## config.mk

```make
export PLATFORM = ihp-sg13g2
export DESIGN_NAME = radio_timing_engine
export DESIGN_NICKNAME = d
export VERILOG_FILES = /design/src/rtl/radio_timing_engine.sv
export SDC_FILE = /design/constraint.sdc
export NUM_CORES = 1
export LEC_CHECK = 0
export ABC_AREA = 1
export CAP_MARGIN = 20
export CORE_UTILIZATION = 50
export CTS_BUF_LIST = sg13g2_buf_16
export DETAILED_ROUTE_END_ITERATION = 8
export DONT_BUFFER_PORTS = 1
export PLACE_DENSITY = 0.78
export SLEW_MARGIN = 10
export SYNTH_ARGS = -nofsm -noshare
export SYNTH_HDL_FRONTEND = slang
export SYNTH_SLANG_ARGS = --single-unit
```

## constraint.sdc

```tcl
create_clock -name ck -period 2.72 [get_ports ck]
set_input_delay 0.272 -clock ck [delete_from_list [all_inputs] [get_ports ck]]
set_output_delay 0.272 -clock ck [all_outputs]
set_load 0.005 [all_outputs]
```

## src/rtl/radio_timing_engine.sv

```systemverilog
// radio_timing_engine: sequences one radio receive window (warm-up, RX, guard) from registered outputs
// Ports: ck/rst (sync, active-high), start, abort, rx_len[CNT_W] in;
//        radioEnable, radioRxEn, busy, done out; isolate in only when TE_ISOLATE_EN is defined.
// Parameters: CNT_W, WARMUP_CYC, GUARD_CYC. Optional feature macro: TE_ISOLATE_EN.
module radio_timing_engine #(
    parameter int CNT_W      = 16,
    parameter int WARMUP_CYC = 8,
    parameter int GUARD_CYC  = 4
) (
    input  logic             ck,
    input  logic             rst,
    input  logic             start,
    input  logic             abort,
    input  logic [CNT_W-1:0] rx_len,
`ifdef TE_ISOLATE_EN
    input  logic             isolate,
`endif
    output logic             radioEnable,
    output logic             radioRxEn,
    output logic             busy,
    output logic             done
);
    typedef enum logic [1:0] {IDLE, WARMUP, RX, GUARD} state_t;
    state_t state_q, state_d;
    logic [CNT_W-1:0] cnt_q, cnt_d, len_q, len_d;
    logic en_q, en_d, rx_q, rx_d, busy_q, busy_d, done_q, done_d;
    logic iso;
`ifdef TE_ISOLATE_EN
    assign iso = isolate;
`else
    assign iso = 1'b0;
`endif
    always_comb begin
        state_d = state_q;
        len_d   = len_q;
        done_d  = 1'b0;
        // hold at zero so the counter never wraps
        cnt_d   = (cnt_q != '0) ? cnt_q - CNT_W'(1) : cnt_q;
        case (state_q)
            IDLE: if (start && !abort) begin
                state_d = WARMUP;
                len_d   = rx_len;
                cnt_d   = CNT_W'(WARMUP_CYC - 1);
            end
            WARMUP: if (abort || (cnt_q == '0 && len_q == '0)) begin
                state_d = GUARD;
                cnt_d   = CNT_W'(GUARD_CYC - 1);
            end else if (cnt_q == '0) begin
                state_d = RX;
                cnt_d   = len_q - CNT_W'(1);
            end
            RX: if (abort || cnt_q == '0) begin
                state_d = GUARD;
                cnt_d   = CNT_W'(GUARD_CYC - 1);
            end
            default: if (cnt_q == '0) begin
                state_d = IDLE;
                done_d  = 1'b1;
            end
        endcase
        // isolation drops the window at once: no guard, no done
        if (iso) begin
            state_d = IDLE;
            cnt_d   = '0;
            done_d  = 1'b0;
        end
        // outputs decoded from the next state so they leave the flops aligned with the state
        en_d   = state_d != IDLE;
        rx_d   = state_d == RX;
        busy_d = state_d != IDLE;
    end
    always_ff @(posedge ck) begin
        if (rst) begin
            state_q <= IDLE;
            cnt_q   <= '0;
            len_q   <= '0;
            en_q    <= 1'b0;
            rx_q    <= 1'b0;
            busy_q  <= 1'b0;
            done_q  <= 1'b0;
        end else begin
            state_q <= state_d;
            cnt_q   <= cnt_d;
            len_q   <= len_d;
            en_q    <= en_d;
            rx_q    <= rx_d;
            busy_q  <= busy_d;
            done_q  <= done_d;
        end
    end
    assign radioEnable = en_q & ~iso;
    assign radioRxEn   = rx_q & ~iso;
    assign done        = done_q & ~iso;
    assign busy        = busy_q;
endmodule

```

Word-level counts from Yosys, hierarchy flattened
Cells that the tools add are included.
Widths: inputs -> output; s select.

word-level totals
  register bits after elaboration = 37
  bits of input ports = 20
  output and inout bits = 4
  word-level logic and storage cells = 36

operators by class
  add/sub/neg operators = 2
  equality and inequality tests = 3
  mux-type cells = 13
  reduce and logical (&&, ||, !) cells = 12

operators with widths
  operator               number
  $mux 16                5
  $pmux 16 s3            1
  $logic_not 16->1       2
  $sub 16x1->16 const B  2
  $reduce_bool 16->1     1
  $mux 2                 5
  $pmux 2 s3             1
  $eq 2x2->1 const B     2
  $reduce_or 4->1        1
  $eq 2x1->1 const B     1
  $logic_and 1x1->1      2
  $logic_not 2->1        1
  $logic_or 1x1->1       2
  $reduce_and 2->1       1
  $reduce_bool 2->1      1
  $logic_not 1->1        1
  $mux 1                 1

Depth between registers and ports, before layout
Gate-level depths: netlist (run 1).

  depth in word-level cells = 6
  gate-level depth with buffers = 15
  depth with buffers taken out = 14

Worst setup path before layout (run 1)
Ideal clock, no wire load.

  kind = register to register
  start = register cnt_q[0]
  end = register cnt_q[8]
  library setup time = 0.117 ns
  arrival = 1.853 ns
  required time = 2.603 ns
  path slack = 0.750 ns
  cell stages (with the launch flop) = 16
  path buffers = 1
  period minus slack after synthesis = 1.970 ns
  cell sequence = dfrbpq_1 > nor2_2 > nand3_1 > nor3_2 > nand3_1 > nor3_2 > nand3_1 > nor3_2 > nand3_1 > nand2_2 > nand2_1 > nor2_1 > nor2b_1 > nand3_1 > buf_8 > nor2_1

on the way
  word-level cells in the longest chain between the ends = 5
  elaborated cells on any way between the ends = 12
  classes of those cells = 1 x add/sub; 6 x mux; 5 x reduce/logical

ends and longest elaborated chain
  element                                       RTL line  source
  start: declaration                            25        logic [CNT_W-1:0] cnt_q, cnt_d, len_q, len_d;
  start signal: assignment                      83        cnt_q <= cnt_d;
  $sub 16x1->16 (tied with other cells)         38        cnt_d = (cnt_q != '0) ? cnt_q - CNT_W'(1) : cnt_q;
  $mux 16 or $logic_and 1x1->1 (tied branches)  38, 45
  $mux 16 or $logic_or 1x1->1 (tied branches)   48, 45
  $mux 16                                       45        WARMUP: if (abort || (cnt_q == '0 && len_q == '0)) begin
  $pmux 16 s3 *                                 39        case (state_q)

Every way passes the cells marked *; elsewhere a longest branch is shown, timed or not.
A chain may end at the register's enable or synchronous reset.

Worst setup path after layout (run 1)
  start = register cnt_q[0]
  end = register cnt_q[7]

Same word-level chain as after synthesis.

==> impl_metrics.json, run 1 <==
{
  "outcome": "completed",
  "cpLargestDelayFamily": "simple AND/OR/NAND/NOR gates",
  "crit_path_max_incr_delay_ns": 0.23,
  "placed_area_um2": 4040,
  "track_usage_pct": 5.96,
  "cts_made_buffers": 9,
  "r2r_slack_ns": 0.36,
  "syn2layout_area_growth_pct": 19.2,
  "vdd_drop_max_uv": 7220,
  "setup_violations": 0,
  "hold_viol_final": 0,
  "fill_cells": 382,
  "timing.rr.end": "cnt_q[7]",
  "cp-end-kind": "register",
  "cp_cell_sequence": "nor2_2 > nand3_1 > nor3_2 > nand3_1 > nor3_2 > nand3_1 > nor3_2 > nand3_1 > nand2_2 > nand2_1 > nor2_1 > nor2b_1 > nand3_1 > buf_1 > nor2_1",
  "ys_types": 22,
  "first_pass_iters": 4,
  "min_period_ns": 2.36,
  "fin_area_um2": 4510,
  "grt.overflow.total": 0,
  "final_common_cell": "nand2_1",
  "fin_cells": 323,
  "wl_per_cell_um": 17.6,
  "finalMaxSlewViolations": 0,
  "hp-start": "rst",
  "cts.sinks": 37,
  "power_frac_seq_pct": 42.6,
  "hold_path_depth": 1,
  "row_count": 22,
  "synth-seq-cells": 37,
  "p_sw_share_pct": 27.0,
  "drt-metal2-wl_um": 3190,
  "cts_tree": "done",
  "taps": 0,
  "dieArea_um2": 14900,
  "ys.flop_type": "dfrbpq_1",
  "tns_ns": 0,
  "vias_per_cell": 5.22,
  "numPortBuffers": 0,
  "drive_gt1_share_pct": 5.57,
  "total_power_mw": 2.26,
  "whs_endpoint": "cnt_q[1]",
  "wl_metal3_um": 2350,
  "p_int_mw": 1.65,
  "rsz0062_at_grt": "no",
  "worst_ep_arrival_time_ns": 2.40,
  "antenna_left": 0,
  "cts.repair.resized": 0,
  "io_pins": 24,
  "coreArea_um2": 7190,
  "tightest_slew_ns": 0.250,
  "cts_root_buffer": "buf_16",
  "die_w_um": 122,
  "clock_latency_ns": 0.16,
  "reg2reg_from": "cnt_q[0]",
  "worstPathRequired_ns": 2.76,
  "initial_core_util_pct": 52.7,
  "routed-wl-metal4_um": 140,
  "critical_path_buf_inv_count": 1,
  "hpwl_um": 4470,
  "max_slew_margin_pct": 90.0,
  "yosysWarnings": 1,
  "ctsLongestPathBuffers": 2,
  "start_kind": "register",
  "fmax_mhz": 423,
  "hold_class": "input port to register",
  "syn_area_per_cell_um2": 14.2,
  "drv_cap": 0,
  "synthTopCellsByArea": "dfrbpq_1 48%, nand2_1 8.4%, a21oi_1 6.7%",
  "cp.depth": 15,
  "synth_top_area_share_pct": 47.9,
  "grt_max_degree": 9,
  "vias": 1686,
  "path_common_cell": "nand3_1",
  "synth_top_cell_by_area": "dfrbpq_1",
  "fanout_violations": 0,
  "p_leak_nw": 191,
  "final_cell_mix": "44 x nand2_1, 37 x dfrbpq_1, 37 x tiehi",
  "synth_seq_area_share_pct": 47.9,
  "antennaDiodeCount": 0,
  "p_per_area_nw_per_um2": 501,
  "fin_skew_ns": 0.00193,
  "setup.worst_path.class": "register to register",
  "period_share_pct": 86.9,
  "die_y_um": 122,
  "drtIter0Drc": 123,
  "cts_max_level": 3,
  "clkTransAtPathRegs_ns": 0.02,
  "critPathSlowestCell": "nand3_1",
  "antenna_found_initial": 0,
  "gp_congestion": 0.503,
  "routed_wirelength_um": 5680,
  "drc": 0,
  "p_clk_share_pct": 28.8,
  "cp_max_fo": 8,
  "grt_pass1_vias": 1795,
  "place_inst": 304,
  "grt_pass1_wl_um": 9780,
  "finalNetCount": 342,
  "net-switching-power_uw": 609,
  "syn_inst": 267,
  "reg2reg_depth": 15,
  "syn_area_um2": 3780,
  "combPwrFrac_pct": 28.6
}
-- power by group through the flow --
stage	Combinational [mW]	Sequential (mW)	Clock, mW
after global placement	0.593	0.962	0
after floorplan	0.499	0.955	0
final	0.646	0.961	0.652
after CTS	0.618	0.962	0.661
after detailed placement	0.610	0.967	0
after global routing	0.747	0.972	0.685
-- Yosys cell counts, drive strengths merged, types with 6 or more instances --
library cell and n:
nor3 11, nand3 24, xnor2 13, dfrbpq 37, nand2 45, nor2 23
nor2b 6, inv 31, o21ai 27, nand2b 6, a21oi 28, buf 10
-- worst register-to-register path, stage delays in order (launching register included) --
cell and delay (ns):
dfrbpq_1 0.19, nor2_2 0.07, nand3_1 0.19, nor3_2 0.17
nand3_1 0.23, nor3_2 0.18, nand3_1 0.18, nor3_2 0.14
nand3_1 0.20, nand2_2 0.09, nand2_1 0.12, nor2_1 0.09
nor2b_1 0.05, nand3_1 0.10, buf_1 0.19, nor2_1 0.06
-- worst max-delay path by stage --
| stage | start | to | slack [ns] |
|---|---|---|---|
| 2_1_floorplan | cnt_q[0] | cnt_q[8] | 0.75 |
| 3_3_place_gp | cnt_q[0] | cnt_q[10] | 0.27 |
| 3_5_place_dp | cnt_q[0] | cnt_q[7] | 0.17 |
| 4_1_cts | cnt_q[0] | cnt_q[7] | 0.15 |
| 5_1_grt | cnt_q[0] | rx_q | 0.03 |
| 6_report | cnt_q[0] | cnt_q[7] | 0.36 |
-- cells by family (layout without fill, tap and decap cells) --
logic type	after synthesis	after routing	share of synthesized area [%]
DFF	37	37	47.9
and+or+nand+nor	119	119	26.5
xor gates and xnor gates	14	14	5.37
buffers and inverters	41	61	6.90
AOI/OAI and AO/OA	55	55	13.2
other	1	37	0.192
-- state kept, by name, summed over array words and instances (netlist names) --
| register | flops |
|---|---|
| state_q | 2 |
| done_q | 1 |
| busy | 1 |
| len_q | 16 |
| rx_q | 1 |
| cnt_q | 16 |
-- area by class of cell --
cell class,instances,area (um^2),share of cell area (%)
tie,37,269,5.95
timing repair buffer,18,131,2.90
clock inverter,3,16.3,0.362
inverter,31,172,3.82
multi-input combinational,188,1700,37.8
clock buffer,9,408,9.05
sequential,37,1810,40.2
-- metrics by stage --
step / worst slack, ns / hold WS [ns] / util (%)
2_1_floorplan: 0.750 / 0.283 / -
3_3_place_gp: 0.267 / 0.298 / 56.2
3_5_place_dp: 0.166 / 0.308 / 56.2
4_1_cts: 0.150 / 0.158 / 62.1
5_1_grt: 0.0330 / 0.159 / 62.8
6_report: 0.357 / 0.168 / 62.8
-- per-layer routing --
metal | GRT usage (%) | share of wire (%)
Metal2 | 15.7 | 56
Metal3 | 8.97 | 41
Metal4 | 0 | 2.5
Metal5 | 0 | 0
-- what timing repair did --
action | CTS | global route
setup buffers | 0 | 7
endpoints found under the setup margin | 0 | 12
hold buffers | 0 | 0
Note: power is estimated with default switching activity, not from simulation.
==> run 2: changes to the inputs <==
--- a/config.mk
+++ b/config.mk
@@ -7,11 +7,13 @@
 export LEC_CHECK = 0
 export ABC_AREA = 1
 export CAP_MARGIN = 20
-export CORE_UTILIZATION = 50
+export CELL_PAD_IN_SITES_DETAIL_PLACEMENT = 0
+export CELL_PAD_IN_SITES_GLOBAL_PLACEMENT = 2
+export CORE_UTILIZATION = 40
 export CTS_BUF_LIST = sg13g2_buf_16
 export DETAILED_ROUTE_END_ITERATION = 8
 export DONT_BUFFER_PORTS = 1
-export PLACE_DENSITY = 0.78
+export PLACE_DENSITY = 0.92
 export SLEW_MARGIN = 10
 export SYNTH_ARGS = -nofsm -noshare
 export SYNTH_HDL_FRONTEND = slang
==> impl_metrics.json, run 2 (synthesis gave the netlist of run 1 again) <==
{
  "timing.rr.end": "cnt_q[10]",
  "antenna_left": 0,
  "clkTransAtPathRegs_ns": 0.02,
  "grt_pass1_wl_um": 9790,
  "cts_setup_buffers": 0,
  "wl_per_cell_um": 18.4,
  "reg.largest.list": "cnt_q x16, len_q x16, state_q x2",
  "vias": 1631,
  "worstPathRequired_ns": 2.76,
  "io_pins": 24,
  "reg2reg_depth": 14,
  "whs_endpoint": "cnt_q[0]",
  "cts_max_level": 3,
  "r2r_slack_ns": 0.35,
  "tns_ns": 0,
  "fin_skew_ns": 0.00166,
  "clock_latency_ns": 0.16,
  "routed_wirelength_um": 5910,
  "setup_violations": 0,
  "crit_path_max_incr_delay_ns": 0.23,
  "outcome": "completed",
  "initial_core_util_pct": 41.3,
  "antennaDiodeCount": 0,
  "vdd_drop_max_uv": 3770,
  "drtIter0Drc": 68,
  "hold_buffers": 0,
  "coreArea_um2": 9160,
  "p_leak_nw": 310,
  "grt_max_degree": 9,
  "final_common_cell": "nand2_1",
  "die_y_um": 132,
  "track_usage_pct": 5.13,
  "hp-start": "rst",
  "numPortBuffers": 0,
  "cp-end-kind": "register",
  "p_per_area_nw_per_um2": 501,
  "hold_path_depth": 1,
  "min_period_ns": 2.37,
  "pre_cts_ws_ns": 0.183,
  "vias_per_cell": 5.08,
  "final_cell_mix": "44 x nand2_1, 37 x dfrbpq_1, 37 x tiehi",
  "hold_viol_final": 0,
  "hold_class": "input port to register",
  "drc": 0,
  "cts_tree": "done",
  "drive_gt1_share_pct": 5.92,
  "setup.worst_path.class": "register to register",
  "path_common_cell": "nor2_1",
  "period_share_pct": 87.3,
  "cts.repair.resized": 0,
  "hpwl_um": 4680,
  "taps": 0,
  "finalNetCount": 340,
  "routed-wl-metal4_um": 56,
  "first_pass_iters": 4,
  "rsz0062_at_grt": "no",
  "worst_slack_ns": 0.346,
  "grt.overflow.total": 0,
  "syn2layout_area_growth_pct": 18.9,
  "finalMaxSlewViolations": 0,
  "cts_made_buffers": 9,
  "max_slew_margin_pct": 88.8,
  "gp_congestion": 0.486,
  "antenna_found_initial": 0,
  "fmax_mhz": 421,
  "grt_pass1_vias": 1775,
  "start_kind": "register",
  "worst_ep_arrival_time_ns": 2.41,
  "wl_metal3_um": 2700,
  "cts_root_buffer": "buf_16",
  "tightest_slew_ns": 0.281,
  "fanout_violations": 0,
  "cp_cell_sequence": "nor2_1 > nand4_1 > buf_2 > nor3_1 > nand4_1 > nor3_1 > nand3_1 > nor3_1 > nor2_1 > nor2_1 > nor2b_1 > nand3_1 > buf_1 > nor2_1",
  "row_count": 25,
  "dieArea_um2": 17500,
  "critPathSlowestCell": "nand4_1",
  "cts.sinks": 37,
  "cp_max_fo": 8,
  "drv_cap": 0,
  "ctsLongestPathBuffers": 2,
  "reg2reg_from": "len_q[0]",
  "die_w_um": 132,
  "drt-metal2-wl_um": 3150
}
## run 2: critical path, delay by kind of cell (launching register included)
family | cells | cell delay (ns)
AND/OR/NAND/NOR | 12 | 1.72
buffers and inverters | 2 | 0.32
flip-flops | 1 | 0.20
## run 2: worst max-delay path by stage
stage / from / end / slack, ns
6_report: len_q[0] / cnt_q[10] / 0.35
5_1_grt: len_q[0] / cnt_q[6] / 0.08
4_1_cts: len_q[0] / cnt_q[8] / 0.18
3_5_place_dp: len_q[0] / cnt_q[10] / 0.18
3_3_place_gp: len_q[0] / cnt_q[11] / 0.18
2_1_floorplan: cnt_q[0] / cnt_q[8] / 0.75
## run 2: where the power goes
part / total (mW) / internal [mW] / switching [mW]
clock: 0.665 / 0.483 / 0.182
combinational: 0.627 / 0.246 / 0.381
sequential: 0.963 / 0.912 / 0.0505
total: 2.25 / 1.64 / 0.614
## run 2: layout make-up
type                            instances  area, um^2
Clock buffer                            9         408
Clock inverter                          3        16.3
Fill cell                             559        4660
Inverter                               31         172
Multi-Input combinational cell        188        1700
Sequential cell                        37        1810
Tie cell                               37         269
Timing Repair Buffer                   16         118
## run 2: metrics by stage
step	util [%]	cell area [um^2]	hold slack [ns]	total power, mW	cells
after CTS	48.9	4480	0.156	2.26	318
after global routing	49.1	4500	0.155	2.39	321
final	49.1	4500	0.168	2.25	321
after floorplan	-	4050	0.283	1.45	303
after global placement	44.2	4050	0.301	1.58	306
after detailed placement	44.2	4050	0.307	1.59	306
## run 2: metal layers
layer / GRT usage, % / up-vias / share of wire [%]
Metal5: 0 / - / 0.12
Metal4: 0 / 2 / 0.95
Metal3: 8.35 / 13 / 46
Metal2: 12.7 / 649 / 53
Metal1: - / 967 / -
